[config.mk]
export PLATFORM = ihp-sg13g2
export DESIGN_NAME = uart_rx_fifo
export DESIGN_NICKNAME = d
export VERILOG_FILES = /design/src/rtl/uart_rx_fifo.sv
export SDC_FILE = /design/constraint.sdc
export NUM_CORES = 1
export LEC_CHECK = 0
export ABC_AREA = 1
export BUFFER_PORTS_ARGS = -buffer_cell sg13g2_buf_2
export CAP_MARGIN = 20
export CORE_MARGIN = 35
export CORE_UTILIZATION = 45
export CTS_BUF_LIST = sg13g2_buf_8
export CTS_CLUSTER_DIAMETER = 40
export DETAILED_ROUTE_END_ITERATION = 16
export SLEW_MARGIN = 25
export SYNTH_ARGS = -nofsm -noshare
export SYNTH_HDL_FRONTEND = slang
export SYNTH_SLANG_ARGS = --single-unit
export TNS_END_PERCENT = 50
[constraint.sdc]
create_clock -name clk -period 1.7 [get_ports clk]
set_input_delay 0.51 -clock clk [delete_from_list [all_inputs] [get_ports clk]]
set_output_delay 0.51 -clock clk [all_outputs]
set_load 0.02 [all_outputs]
[src/rtl/uart_rx_fifo.sv]
// uart_rx_fifo
//   UART 8N1 receiver feeding a first-word-fall-through FIFO with a
//   valid/ready drain port. Framing and overflow problems raise sticky flags.
//
// Ports
//   clk        in   rising-edge clock for all state
//   rst        in   asynchronous, active-low reset
//   rxd        in   serial line, idle high, asynchronous to clk
//   out_data   out  byte at the FIFO head (undefined while out_valid=0)
//   out_valid  out  FIFO not empty
//   out_ready  in   consumer takes the head byte when out_valid is high
//   count      out  FIFO occupancy, 0..DEPTH
//   frame_err  out  sticky: a stop bit was sampled low
//   overrun    out  sticky: a received byte was dropped on a full FIFO
//   err_clr    in   clears both sticky flags; wins over a same-cycle set
module uart_rx_fifo #(
    parameter int CLKS_PER_BIT = 5,
    parameter int DEPTH        = 16
) (
    input  logic                     clk,
    input  logic                     rst,
    input  logic                     rxd,
    output logic [7:0]               out_data,
    output logic                     out_valid,
    input  logic                     out_ready,
    output logic [$clog2(DEPTH):0]   count,
    output logic                     frame_err,
    output logic                     overrun,
    input  logic                     err_clr
);

    localparam int CW   = $clog2(CLKS_PER_BIT);
    localparam int AW   = $clog2(DEPTH);
    localparam int HALF = (CLKS_PER_BIT - 1) / 2;

    localparam logic [CW-1:0] HALF_C  = CW'(HALF);
    localparam logic [CW-1:0] LAST_C  = CW'(CLKS_PER_BIT - 1);
    localparam logic [AW:0]   DEPTH_C = (AW + 1)'(DEPTH);

    typedef enum logic [1:0] {
        IDLE,
        START,
        DATA,
        STOP
    } state_t;

    // Synchronizer
    logic sync1, rxs;

    always_ff @(posedge clk or negedge rst) begin
        if (!rst) begin
            sync1 <= 1'b1;
            rxs   <= 1'b1;
        end else begin
            sync1 <= rxd;
            rxs   <= sync1;
        end
    end

    // Receive FSM
    state_t        state, state_nx;
    logic [CW-1:0] cnt, cnt_nx;
    logic [2:0]    idx, idx_nx;
    logic [7:0]    shreg, shreg_nx;
    logic          push;
    logic          frame_set;

    always_ff @(posedge clk or negedge rst) begin
        if (!rst) begin
            state <= IDLE;
            cnt   <= '0;
            idx   <= '0;
            shreg <= '0;
        end else begin
            state <= state_nx;
            cnt   <= cnt_nx;
            idx   <= idx_nx;
            shreg <= shreg_nx;
        end
    end

    always_comb begin
        state_nx  = state;
        cnt_nx    = cnt;
        idx_nx    = idx;
        shreg_nx  = shreg;
        push      = 1'b0;
        frame_set = 1'b0;
        case (state)
            IDLE: begin
                if (!rxs) begin
                    cnt_nx   = '0;
                    state_nx = START;
                end
            end
            START: begin
                if (cnt == HALF_C) begin
                    if (!rxs) begin
                        cnt_nx   = '0;
                        idx_nx   = '0;
                        state_nx = DATA;
                    end else begin
                        // Start bit gone by mid-bit: treat as a glitch.
                        state_nx = IDLE;
                    end
                end else begin
                    cnt_nx = cnt + CW'(1);
                end
            end
            DATA: begin
                if (cnt == LAST_C) begin
                    shreg_nx = {rxs, shreg[7:1]};
                    cnt_nx   = '0;
                    if (idx == 3'd7) begin
                        state_nx = STOP;
                    end else begin
                        idx_nx = idx + 3'd1;
                    end
                end else begin
                    cnt_nx = cnt + CW'(1);
                end
            end
            STOP: begin
                // Leaving at mid-stop-bit lets a back-to-back start edge be seen.
                if (cnt == LAST_C) begin
                    state_nx = IDLE;
                    if (rxs) begin
                        push = 1'b1;
                    end else begin
                        frame_set = 1'b1;
                    end
                end else begin
                    cnt_nx = cnt + CW'(1);
                end
            end
            default: state_nx = IDLE;
        endcase
    end

    // FIFO
    logic [7:0]    mem [DEPTH];
    logic [AW-1:0] wr_ptr, rd_ptr;
    logic          pop, push_ok, drop;

    assign pop       = out_valid && out_ready;
    // A same-cycle pop frees the slot, so a full FIFO can still accept.
    assign push_ok   = push && ((count < DEPTH_C) || pop);
    assign drop      = push && !push_ok;
    assign out_valid = (count != '0);
    assign out_data  = mem[rd_ptr];

    always_ff @(posedge clk) begin
        if (push_ok) begin
            mem[wr_ptr] <= shreg;
        end
    end

    always_ff @(posedge clk or negedge rst) begin
        if (!rst) begin
            wr_ptr <= '0;
            rd_ptr <= '0;
            count  <= '0;
        end else begin
            if (push_ok) begin
                wr_ptr <= wr_ptr + AW'(1);
            end
            if (pop) begin
                rd_ptr <= rd_ptr + AW'(1);
            end
            case ({push_ok, pop})
                2'b10:   count <= count + (AW + 1)'(1);
                2'b01:   count <= count - (AW + 1)'(1);
                default: count <= count;
            endcase
        end
    end

    // Sticky error flags
    always_ff @(posedge clk or negedge rst) begin
        if (!rst) begin
            frame_err <= 1'b0;
            overrun   <= 1'b0;
        end else if (err_clr) begin
            frame_err <= 1'b0;
            overrun   <= 1'b0;
        end else begin
            if (frame_set) begin
                frame_err <= 1'b1;
            end
            if (drop) begin
                overrun <= 1'b1;
            end
        end
    end

endmodule

### Word level (Yosys, flattened, before mapping)

Memory sizes are Yosys's and may differ from the RTL's.
Cells that the tools add are included.

* logic and storage cells: 79
* bits in registers: 33
* memories: 1
* bits in writable memories: 128

Memory list
* mem: depth 16, width 8, read ports 1, clocked after Yosys merged registers in 0, wr ports 1, line 141 `logic [7:0] mem [DEPTH];`

* equality and inequality tests: 16
* reduce and logical (&&, ||, !) cells: 14
* add/subtract/negate cells: 6
* muxes and demuxes: 30
* magnitude comparators: 1

Operators by type and width (count)
* $mux 3: 8
* $ne 2x2->1 const B: 8
* $mux 1: 12
* $mux 2: 6
* $pmux 3 s4: 1
* $pmux 5 s2: 1
* $reduce_and 5->1: 2
* $add 4x1->4 const B: 2
* $pmux 2 s4: 1
* $reduce_bool 2->1: 4
* $add 3x1->3 const B: 2
* $eq 2x2->1 const B: 3
* $eq 3x3->1 const B: 2
* $pmux 3 s2: 1
* $add 5x1->5 const B: 1
* $lt 5x5->1 const B: 1
* $reduce_bool 5->1: 1
* $sub 5x1->5 const B: 1
* $eq 2x1->1 const B: 2
* $eq 3x2->1 const B: 1
* $logic_and 1x1->1: 3
* $logic_not 2->1: 1
* $reduce_and 2->1: 1
* $logic_not 1->1: 1
* $logic_or 1x1->1: 1

### Logic depth before layout (Yosys ltp)

Gate-level depths: netlist (run 1).

* depth after elaboration: 8
* gate-level depth with buffers: 13

### Least setup slack after synthesis (run 1)

Ideal clock, no wire load.

* kind: reg-to-output
* start point: register rd_ptr[0]
* end point: output out_data[5]
* arrival time: 1107 ps
* stages on the path, launching flop included: 9
* setup slack: 83 ps
* buffers on the path: 3
* cell sequence: dfrbpq_1 > buf_1 > buf_1 > inv_1 > buf_1 > nand2b_1 > nand3_1 > a21o_1 > a22oi_1

* longest elaborated chain between the ends: 1

RTL lines
* start, declared: line 142 `logic [AW-1:0] wr_ptr, rd_ptr;`
* start signal, assigned: line 168 `rd_ptr <= rd_ptr + AW'(1);`
* $mem_v2 16x8
* end, declared: line 23 `output logic [7:0] out_data,`

Every way passes these cells.

### Worst setup path after layout (run 1)

* start point: register rd_ptr[0]
* end point: output out_data[3]

The elaborated chain is that of the path after synthesis.

==> reports/metrics.cfg, run 1 <==
[critical_path]
worst_setup_sp=rd_ptr[0]$_DFFE_PN0P_
rr_endpoint=mem[0][3]$_DFFE_PP_
critical_path.endpoint_type=output pin
rr_worst_depth=10
rrSetupSlack_ns=0.16
startpoint_type=flip-flop
worstSetupPathType=reg2out
worst-path-max-fanout=6
critPathRequiredTime_ns=1.19
worst-endpoint-arrival_ns=1.36
endpoint=out_data[3]
rr_startpoint=state[0]$_DFFE_PN0P_

[timing]
timing.setup.tns_ns=-1.18
setup_viol_count_final=8
finalWorstSetupSlack_ns=-0.173
max_slew_violation_count=0
grt_setup_unrepaired=true
drv_fanout=1
achievable-frequency_ghz=0.534
clock_skew_ns=0.00604
final_period_minus_worst_setup_slack_ns=1.87
max-slew-margin-rel_pct=89.0
hold_viol_final=0
worstMarginPinSlew_ns=0.275
final.period_utilization_pct=110

[detailed_routing]
route.detailed.drc=0
routed-wl-metal4_um=726
route.layer.metal2.wl_um=13700
wl_um=26100
first_pass_iters=4
violation_count_after_the_first_detailed_route_iteration=329
ant_nets=0
drt-vias-per-instance=5.69
route.vias.total=6174
dr_wl_metal3_um=11700
routedWlPerCell_um=24.1

[grt]
total_routing_usage_gr_pct=5.82
antenna_found_initial=0
grt_max_degree=17
global_route_wire_length_before_repair_um=41200
grt_remaining_overflow=0
first_global_vias=6367

[pwr]
switching_share_pct=25.8
net-switching-power_uw=3050
p_int_uw=8780
ir_drop_v=0.0184
p_comb_share_pct=23.9
overall_power_of_the_completed_layout_uw=11800
share_of_power_burned_in_the_clock_network_pct=27.3
power.density_cell_area_nw_per_um2=714
power_leakage_uw=0.910
seqPwrFrac_pct=48.8

[min_path]
hp-class=reg2reg

[placed_design]
dp_slack_ns=0.0272
dp_hpwl_um=19700
globalplace.congestion=0.461
numPortBuffers=20
dpl_cell_area_um2=15200
placedCellCount=1030

[run_status]
status=finished, violations left
violations_in_the_final_reports=max-fanout violations, negative setup slack

[clock_tree]
cts-root-to-sink-buffers=3
clk_pin_slew_worst_paths_ns=0.03
tritoncts=done
clk-insertion-delay-late_ns=0.31
tritoncts.num_buffers=49
cts-hold-fix-buffers=0
root_buffer=sg13g2_buf_8
h-tree-depth=5
cts_num_sinks=161

[die]
design.die.area_um2=60100
floorplan.rows=45
design.core.area_um2=29700
n_tap_cell=0
pin_count=21
die-height_um=245
chipWidth_um=245
starting_density_of_the_core_pct=46.4

[cells_and_area]
area_delta_synth_final_pct=20.1
nNetsFinal=1091
final_layout_size_suffix_gt1_share_pct=12.7
fillerInstances=1626
diodes=0
ff_latch_area_um2=7890
final_cells=1085
post-route-cell-area_um2=16600
multi_input_area_um2=5150

[synth]
synth_compound_gate_area_share_pct=15.3
combinational_family_with_the_most_area_after_synthesis=simple AND/OR/NAND/NOR gates
synth_sequential_area_ratio_pct=57.2
flip_flop_and_latch_count_after_synthesis=161
fraction_of_synthesized_cell_area_in_xor_and_xnor_cells_pct=1.26
synth_cell_types=29
netlist_area_um2=13800
share_of_synthesized_cell_area_in_and_or_nand_and_nor_gates_pct=19.8
synth_cells=838
synth.avg_cell_area_um2=16.5
yosys_warnings=1
yosys-mux-area-fraction_pct=0.526

[job]
max_cap_violations=0

-- per-stage QoR --
step	util, %	hold slack, ns
after CTS	55.5	0.195
after global routing	55.8	0.198
final	55.8	0.193
after floorplan	-	0.184
after global placement	51.0	0.184
after detailed placement	51.0	0.187
-- flip-flops by register name, indices dropped and copies added, names as in the netlist --
signal / cells
cnt: 3
count: 5
frame_err: 1
idx: 3
mem: 128
overrun: 1
rd_ptr: 4
rxs: 1
shreg: 8
state: 2
sync1: 1
wr_ptr: 4
-- metal layers --
| metal | vias to the layer above | global-route usage, % | share of wire (%) |
|---|---|---|---|
| Metal1 | 3295 | - | - |
| Metal3 | 109 | 9.73 | 45 |
| Metal5 | - | 0 | 0.26 |
| Metal2 | 2758 | 13.8 | 52 |
| Metal4 | 12 | 0.148 | 2.8 |
-- worst min-delay path by stage --
| stage | slack, ns | from | cells past startpoint | end |
|---|---|---|---|---|
| finish | 0.19 | sync1$_DFF_PN1_ | 0 | rxs$_DFF_PN1_ |
| global route | 0.20 | sync1$_DFF_PN1_ | 0 | rxs$_DFF_PN1_ |
| CTS | 0.19 | sync1$_DFF_PN1_ | 0 | rxs$_DFF_PN1_ |
| detailed placement | 0.19 | sync1$_DFF_PN1_ | 0 | rxs$_DFF_PN1_ |
| global placement | 0.18 | sync1$_DFF_PN1_ | 0 | rxs$_DFF_PN1_ |
| floorplan | 0.18 | sync1$_DFF_PN1_ | 0 | rxs$_DFF_PN1_ |
-- power by group through the flow --
stage                     registers, µW  logic [µW]  clock network, µW
final                              5780        2820               3230
after global routing               5800        3130               3440
after CTS                          5780        2720               3260
after detailed placement           5810        2530                  0
after global placement             5800        2520                  0
after floorplan                    5750        1640                  0
-- logic make-up (layout without fill, tap and decap cells) --
family,count (synthesis),after routing
mux,4,4
simple gates,334,334
xor+xnor,12,12
buf+inv,103,223
other cells,1,128
flops,161,161
compound gates,223,223
-- repair_timing --
item | CTS | global route
setup endpoints to repair | 8 | 12
resized for setup | 29 | 15
setup buffers | 4 | 1
pin swaps | 11 | 5
-- worst max-delay path, cell delays in order, from the launching register on --
cell and delay, ns:
sg13g2_dfrbpq_2 0.22, sg13g2_buf_8 0.10, sg13g2_buf_1 0.07, sg13g2_mux2_1 0.17
sg13g2_a221oi_1 0.16, sg13g2_nor2_1 0.08, sg13g2_nor3_2 0.11, sg13g2_nor2_2 0.06
sg13g2_buf_8 0.08
-- layout by cell type (no fill, tap or decap) --
cell             netlist  final
sg13g2_buf_8           2     58
sg13g2_xor2_1          1      1
sg13g2_buf_2           8     40
sg13g2_a22oi_1        17     17
sg13g2_a21oi_1        37     32
sg13g2_nor2b_2         1      1
sg13g2_dfrbpq_2        0      2
sg13g2_tiehi           1    128
sg13g2_o21ai_1       158    158
sg13g2_dfrbpq_1      161    159
sg13g2_a21oi_2         0      5
sg13g2_a21o_1          2      2
sg13g2_nand4_1         4      4
sg13g2_a221oi_1        9      9
sg13g2_nand2_1       174    173
sg13g2_nor2b_1         7      7
sg13g2_nand3_1        47     47
sg13g2_nor2_2          0      3
sg13g2_nand2_2        12     13
sg13g2_nor3_2          4      6
sg13g2_and3_1          1      1
sg13g2_inv_1          44     43
sg13g2_nand2b_1       47     47
sg13g2_buf_4          14      7
sg13g2_xnor2_1        11     11
sg13g2_buf_1          34     72
sg13g2_and2_1          1      1
sg13g2_mux2_1          4      4
sg13g2_inv_2           1      3
sg13g2_nand3b_1        1      1
sg13g2_nor2_1         28     25
sg13g2_nor3_1          7      5
-- final cells by class --
cell class                 count  area share (%)
clock buffer                  49            6.97
clock inverter                 1          0.0328
inverter                      45            1.51
multi-input combinational    573            31.0
sequential                   161            47.6
tie                          128            5.60
timing repair buffer         128            7.24
-- cell usage after synthesis (all sizes together) --
library cell	number	area [µm²]
tiehi	1	7.26
nand2	186	1390
xnor2	11	160
a221oi	9	131
inv	45	247
xor2	1	14.5
nand4	4	43.5
a21o	2	25.4
nand2b	47	426
nand3b	1	12.7
a22oi	17	184
buf	58	570
and3	1	12.7
dfrbpq	161	7890
a21oi	37	336
o21ai	158	1430
nand3	47	426
nor2b	8	76.2
nor2	28	203
nor3	11	129
and2	1	9.07
mux2	4	72.6
Note: power is estimated with default switching activity, not from simulation.
==> run 2, diff against run 1 <==
--- a/config.mk
+++ b/config.mk
@@ -8,11 +8,14 @@
 export ABC_AREA = 1
 export BUFFER_PORTS_ARGS = -buffer_cell sg13g2_buf_2
 export CAP_MARGIN = 20
+export CELL_PAD_IN_SITES_DETAIL_PLACEMENT = 0
+export CELL_PAD_IN_SITES_GLOBAL_PLACEMENT = 2
 export CORE_MARGIN = 35
-export CORE_UTILIZATION = 45
+export CORE_UTILIZATION = 43
 export CTS_BUF_LIST = sg13g2_buf_8
 export CTS_CLUSTER_DIAMETER = 40
 export DETAILED_ROUTE_END_ITERATION = 16
+export PLACE_DENSITY_LB_ADDON = 0.1
 export SLEW_MARGIN = 25
 export SYNTH_ARGS = -nofsm -noshare
 export SYNTH_HDL_FRONTEND = slang
==> run 2 against run 1 <==
The flow still finishes with violations (max-fanout violations, negative setup slack); design area rose by 1.7%; total power grew 2.1%; clock power about the same; register-to-register slack is essentially flat; routed wire length increased by 8.5%; first-iteration DRC count decreased by 11%.
==> reports/metrics.cfg, run 2 (synthesis results as in run 1) <==
[detailed_routing]
violation_count_after_the_first_detailed_route_iteration=292  ; -11%
route.vias.total=6296  ; +2.0%
route.detailed.drc=0  ; unchanged
dr_wl_metal3_um=12400  ; +6.2%
top_signal_layer_used=Metal4
route.layer.metal2.wl_um=15200  ; +11%
wl_um=28400  ; +8.5%
routedWlPerCell_um=26.0  ; +8.1%
ant_nets=0  ; unchanged
first_pass_iters=5  ; +1
drt-vias-per-instance=5.78  ; +1.6%
routed-wl-metal4_um=819  ; +13%

[clock_tree]
tritoncts.num_buffers=49  ; unchanged
tritoncts=done
cts_num_sinks=161  ; unchanged
clk-insertion-delay-late_ns=0.31  ; about the same
cts-root-to-sink-buffers=3  ; unchanged
cts-hold-fix-buffers=0  ; unchanged
clk_pin_slew_worst_paths_ns=0.03  ; about the same
root_buffer=sg13g2_buf_8
h-tree-depth=5  ; unchanged

[critical_path]
rr_endpoint=mem[12][3]$_DFFE_PP_
endpoint=out_data[0]
worst-path-max-fanout=6  ; unchanged
rr_worst_depth=10  ; unchanged
critPathSlowestCell=sg13g2_dfrbpq_2
critPathMostFrequentCell=sg13g2_buf_2
worst_path_largest_cell_delay_ns=0.23  ; about the same
worstSetupPathType=reg2out
rr_startpoint=state[1]$_DFFE_PN0P_
critPathRequiredTime_ns=1.19  ; about the same
worst-endpoint-arrival_ns=1.35  ; about the same
crit_buf_inv=3  ; unchanged
startpoint_type=flip-flop
critical_path.endpoint_type=output pin
worst-path-stages=8  ; unchanged
crit_chain=buf_8, mux2_1, a221oi_1, buf_2, nand2_2, nand3_1, o21ai_1, buf_2
crit_family=buffers and inverters
worst_setup_sp=rd_ptr[0]$_DFFE_PN0P_
rrSetupSlack_ns=0.17  ; about the same

[cells_and_area]
final_cells=1089  ; +0.37%
most-common-layout-cells=sg13g2_nand2_1 (172), sg13g2_o21ai_1 (158), sg13g2_dfrbpq_1 (158)
post-route-cell-area_um2=16900  ; +1.7%
final_layout_size_suffix_gt1_share_pct=14.0  ; +1.2 points
diodes=0  ; unchanged
area_delta_synth_final_pct=22.1
largest_register_ff_count=128  ; unchanged
fillerInstances=1755  ; +7.9%
layout.core_utilization_pct=54.1  ; -1.6 points
registers.top_by_ff_count=mem
nNetsFinal=1095  ; +0.37%
commonest_non_fill_non_tap_cell_in_the_layout=sg13g2_nand2_1
largest_regs=mem: 128 flops, shreg: 8 flops, count: 5 flops

[grt]
global_route_wire_length_before_repair_um=43800  ; +6.4%
grt_max_degree=17  ; unchanged
first_global_vias=6529  ; +2.5%
grt_remaining_overflow=0  ; unchanged
antenna_found_initial=0  ; unchanged
total_routing_usage_gr_pct=6.08  ; +0.26 points

[placed_design]
dpl_cell_area_um2=15300  ; +0.77%
dp_hpwl_um=21700  ; +9.8%
placedCellCount=1031  ; +0.097%
globalplace.congestion=0.487  ; +5.7%
numPortBuffers=20  ; unchanged

[pwr]
p_comb_share_pct=25.3  ; +1.4 points
power.density_cell_area_nw_per_um2=717  ; +0.46%
switching_share_pct=25.7  ; -0.13 points
ir_drop_v=0.0305  ; +66%
p_int_uw=8980  ; +2.3%
overall_power_of_the_completed_layout_uw=12100  ; +2.1%
net-switching-power_uw=3100  ; +1.6%
seqPwrFrac_pct=47.9  ; -0.9 points
share_of_power_burned_in_the_clock_network_pct=26.8  ; -0.5 points
power_leakage_uw=0.981  ; +7.9%

[min_path]
hp-class=reg2reg

[timing]
grt_setup_unrepaired=true
final_period_minus_worst_setup_slack_ns=1.86  ; -0.0129 ns
worstMarginPinSlew_ns=0.272  ; -0.00320 ns
drv_fanout=1  ; unchanged
clock_skew_ns=0.00644  ; +0.000407 ns
final.period_utilization_pct=109  ; -0.76 points
max-slew-margin-rel_pct=89.2  ; +0.13 points
hold_viol_final=0  ; unchanged
setup_viol_count_final=8  ; unchanged
max_slew_violation_count=0  ; unchanged
finalWorstSetupSlack_ns=-0.160  ; +0.0129 ns
achievable-frequency_ghz=0.538  ; +0.69%

[die]
die-height_um=249  ; +1.6%
floorplan.rows=46  ; +2.2%
chipWidth_um=249  ; +1.6%
starting_density_of_the_core_pct=44.3  ; -2.1 points
design.die.area_um2=62100  ; +3.3%
design.core.area_um2=31100  ; +4.7%
pin_count=21  ; unchanged
n_tap_cell=0  ; unchanged

[run_status]
status=finished, violations left
violations_in_the_final_reports=max-fanout violations, negative setup slack

[job]
max_cap_violations=0  ; unchanged

==> run 2: changes by cell type in the layout (fill, tap and decap cells not counted), moves of 6 or more <==
cell          previous run  this run
sg13g2_buf_1            72        63
sg13g2_buf_8            58        64
sg13g2_buf_4             7        19
sg13g2_buf_2            40        33
==> run 2: layout make-up <==
type	instances	area (µm²)	share of cell area (%)
clock inverters	1	5.44	0.0323
multi-input cells	573	5130	30.5
flip-flops and latches	161	7890	46.8
clock buffers	49	1160	6.86
inverters	45	258	1.53
repair buffers	132	1480	8.76
tie cells	128	929	5.51
==> run 2: worst min-delay path by stage <==
stage	depth (start not counted)	end	start	slack, ns
after CTS	0	rxs$_DFF_PN1_	sync1$_DFF_PN1_	0.19
after global placement	0	rxs$_DFF_PN1_	sync1$_DFF_PN1_	0.19
after global routing	0	rxs$_DFF_PN1_	sync1$_DFF_PN1_	0.20
after floorplan	0	rxs$_DFF_PN1_	sync1$_DFF_PN1_	0.18
final	0	rxs$_DFF_PN1_	sync1$_DFF_PN1_	0.19
after detailed placement	0	rxs$_DFF_PN1_	sync1$_DFF_PN1_	0.19
==> run 2: power by group through the flow <==
stage	sequential, µW	combinational (µW)	clock, µW
final	5790	3050	3240
after global routing	5810	3380	3440
after CTS	5780	2920	3280
after detailed placement	5810	2600	0
after global placement	5790	2580	0
after floorplan	5750	1640	0
==> run 2: repair_timing <==
item / in CTS / in global routing
setup buffers: 6 / 2
gates resized for setup: 42 / 13
pin swaps: 7 / 10
setup endpoints to repair: 8 / 18
==> run 2: routing by layer <==
metal,track usage [%],vias up
Metal1,-,3312
Metal5,0,-
Metal2,14.8,2850
Metal4,0.256,0
Metal3,9.79,134
==> run 2: through the flow <==
stage	TNS (ns)	setup slack, ns	hold WS [ns]
5_1_grt	-1.95	-0.294	0.198
3_5_place_dp	0	0.00504	0.187
3_3_place_gp	0	0.0396	0.187
6_report	-1.05	-0.160	0.193
4_1_cts	-1.21	-0.180	0.194
2_1_floorplan	0	0.0826	0.184
==> run 3, diff against run 2 <==
--- a/config.mk
+++ b/config.mk
@@ -5,13 +5,12 @@
 export SDC_FILE = /design/constraint.sdc
 export NUM_CORES = 1
 export LEC_CHECK = 0
-export ABC_AREA = 1
 export BUFFER_PORTS_ARGS = -buffer_cell sg13g2_buf_2
 export CAP_MARGIN = 20
 export CELL_PAD_IN_SITES_DETAIL_PLACEMENT = 0
 export CELL_PAD_IN_SITES_GLOBAL_PLACEMENT = 2
 export CORE_MARGIN = 35
-export CORE_UTILIZATION = 43
+export CORE_UTILIZATION = 25
 export CTS_BUF_LIST = sg13g2_buf_8
 export CTS_CLUSTER_DIAMETER = 40
 export DETAILED_ROUTE_END_ITERATION = 16
==> run 3 against run 2 <==
The flow still finishes with violations (max-fanout violations, negative setup slack); total power fell by 2.2%; synthesized cell count fell by 34%; clock power barely moved; highest routed layer unchanged.
==> reports/metrics.cfg, run 3 <==
[run_status]
status=finished, violations left
violations_in_the_final_reports=max-fanout violations, negative setup slack

[grt]
global_route_wire_length_before_repair_um=38900  ; -11%
total_routing_usage_gr_pct=3.74  ; -2.3 points
grt_max_degree=17  ; unchanged
antenna_found_initial=0  ; unchanged
grt_remaining_overflow=0  ; unchanged
first_global_vias=5072  ; -22%

[die]
chipWidth_um=306  ; +23%
design.die.area_um2=93300  ; +50%
floorplan.rows=61  ; +33%
n_tap_cell=0  ; unchanged
pin_count=21  ; unchanged
design.core.area_um2=54200  ; +74%
starting_density_of_the_core_pct=25.6  ; -19 points
die-height_um=306  ; +23%

[clock_tree]
cts-root-to-sink-buffers=3  ; unchanged
h-tree-depth=5  ; unchanged
clk-insertion-delay-late_ns=0.30  ; about the same
tritoncts.num_buffers=49  ; unchanged
clk_pin_slew_worst_paths_ns=0.03  ; about the same
cts-hold-fix-buffers=0  ; unchanged
root_buffer=sg13g2_buf_8
tritoncts=done
cts_num_sinks=161  ; unchanged

[critical_path]
worst_setup_sp=rd_ptr[0]$_DFFE_PN0P_
crit_chain=buf_16, buf_2, mux4_1, mux2_2, nand2_1, o21ai_1, buf_2
critPathRequiredTime_ns=1.19  ; about the same
rr_startpoint=cnt[2]$_DFFE_PN0P_
worstSetupPathType=reg2out
crit_family=multiplexers
worst-endpoint-arrival_ns=1.32  ; -0.03 ns
rr_endpoint=mem[7][2]$_DFFE_PP_
critPathMostFrequentCell=sg13g2_buf_2
worst-path-stages=7  ; -1
critPathSlowestCell=sg13g2_dfrbpq_2
worst-path-max-fanout=8  ; +2
worst_path_largest_cell_delay_ns=0.23  ; about the same
endpoint=out_data[3]
rrSetupSlack_ns=0.19  ; +0.02 ns
crit_buf_inv=3  ; unchanged
rr_worst_depth=6  ; -4
critical_path.endpoint_type=output pin
startpoint_type=flip-flop

[placed_design]
dp_hpwl_um=18800  ; -13%
dpl_cell_area_um2=15100  ; -1.1%
globalplace.congestion=0.473  ; -2.9%
dp_slack_ns=0.0168  ; +0.0117 ns
numPortBuffers=20  ; unchanged

[cells_and_area]
commonest_non_fill_non_tap_cell_in_the_layout=sg13g2_dfrbpq_1
layout.core_utilization_pct=30.3  ; -24 points
largest_regs=mem: 128 flops, shreg: 8 flops, count: 5 flops
registers.top_by_ff_count=mem
area_delta_synth_final_pct=18.6
most-common-layout-cells=sg13g2_dfrbpq_1 (160), sg13g2_mux2_1 (142), sg13g2_tiehi (128)
final_layout_size_suffix_gt1_share_pct=15.5  ; +1.6 points
diodes=0  ; unchanged
post-route-cell-area_um2=16400  ; -2.4%
largest_register_ff_count=128  ; unchanged
nNetsFinal=778  ; -29%

[detailed_routing]
drt-vias-per-instance=5.84  ; +0.93%
wl_um=26100  ; -7.9%
first_pass_iters=4  ; -1
routedWlPerCell_um=33.8  ; +30%
violation_count_after_the_first_detailed_route_iteration=149  ; -49%
ant_nets=0  ; unchanged
route.vias.total=4505  ; -28%
route.detailed.drc=0  ; unchanged

[timing]
max_slew_violation_count=0  ; unchanged
grt_setup_unrepaired=true
finalWorstSetupSlack_ns=-0.127  ; +0.0334 ns
final.period_utilization_pct=107  ; -2.0 points
setup_viol_count_final=8  ; unchanged
hold_viol_final=0  ; unchanged
max-slew-margin-rel_pct=84.0  ; -5.1 points
final_period_minus_worst_setup_slack_ns=1.83  ; -0.0334 ns
achievable-frequency_ghz=0.547  ; +1.8%
worstMarginPinSlew_ns=0.400  ; +0.128 ns
clock_skew_ns=0.00744  ; +0.000995 ns
drv_fanout=1  ; unchanged

[pwr]
power.density_cell_area_nw_per_um2=718  ; +0.18%
power_leakage_uw=2.45  ; +150%
overall_power_of_the_completed_layout_uw=11800  ; -2.2%
ir_drop_v=0.00526  ; -83%

[synth]
ys.flop_type=sg13g2_dfrbpq_1
flip_flop_and_latch_count_after_synthesis=161  ; unchanged
netlist_top_cells_count=sg13g2_dfrbpq_1 (161), sg13g2_mux2_1 (143), sg13g2_mux4_1 (34)
top_count_cell_post_synth=sg13g2_dfrbpq_1
synth_cell_types=31  ; +6.9%
netlist_area_um2=13900  ; +0.49%
synth.area.top_cells=sg13g2_dfrbpq_1 (57%), sg13g2_mux2_1 (19%), sg13g2_mux4_1 (9.3%)
synth.avg_cell_area_um2=24.9  ; +51%
yosys_warnings=1  ; unchanged
synth_top_area_cell=sg13g2_dfrbpq_1
synth_sequential_area_ratio_pct=56.9  ; -0.28 points
synth_cells=556  ; -34%
netlist.area_leader.share_pct=56.9  ; -0.28 points

[job]
max_cap_violations=0  ; unchanged

[min_path]
timing.hold.worst_path_depth=0  ; unchanged
hp-class=reg2reg

==> run 3: what timing repair did <==
action                     in CTS  in global routing
setup endpoints to repair       8                 14
gates resized for setup        10                  9
pin swaps                       0                  1
setup buffers                   0                  6
==> run 3: kinds of logic after synthesis <==
kind of cell | share of synthesized area (%)
xor+xnor | 1.15
mux | 28.1
buf+inv | 4.75
simple gates | 6.61
flops | 56.9
other cells | 0.0523
compound gates | 2.51
==> run 3: worst min path at each step <==
stage	startpoint	end	slack [ns]
6_report	sync1$_DFF_PN1_	rxs$_DFF_PN1_	0.20
5_1_grt	sync1$_DFF_PN1_	rxs$_DFF_PN1_	0.21
4_1_cts	sync1$_DFF_PN1_	rxs$_DFF_PN1_	0.20
3_5_place_dp	sync1$_DFF_PN1_	rxs$_DFF_PN1_	0.19
3_3_place_gp	sync1$_DFF_PN1_	rxs$_DFF_PN1_	0.19
2_1_floorplan	sync1$_DFF_PN1_	rxs$_DFF_PN1_	0.18
==> run 3: where the power goes <==
group	internal, µW	total, µW	switching, µW
combinational	1560	2610	1050
clock	2110	3270	1160
sequential	5650	5930	281
==> run 3: worst reg2reg max path: stages, from the launching register on <==
cell	delay, ns
sg13g2_dfrbpq_1	0.26
sg13g2_nor2b_2	0.15
sg13g2_nand3_1	0.23
sg13g2_nor3_2	0.28
sg13g2_nand2_1	0.10
sg13g2_buf_2	0.19
sg13g2_mux2_1	0.17
==> run 3: layout make-up <==
| type | count | area (µm²) |
|---|---|---|
| multi-input cells | 325 | 5340 |
| clock inverters | 1 | 5.44 |
| tie cells | 128 | 929 |
| fillers | 3522 | 37800 |
| inverters | 11 | 59.9 |
| clock buffers | 49 | 1160 |
| repair buffers | 97 | 1070 |
| flip-flops and latches | 161 | 7890 |
==> run 3: through the flow <==
stage               hold WS [ns]  cells  setup TNS, ns
finish                     0.197    772         -0.779
global route               0.209    772          -1.75
CTS                        0.197    766          -1.38
detailed placement         0.188    716              0
global placement           0.185    716         -0.151
floorplan                  0.184    683              0
==> run 3: per-layer routing <==
metal   wire (µm)  share of wire [%]  GRT usage (%)  up-vias
Metal1          -                  -              -     2438
Metal2      13300                 51           8.25     2044
Metal3      12700                 49           6.81       23
Metal4         81               0.31              0        0
Metal5          0                  0              0        -
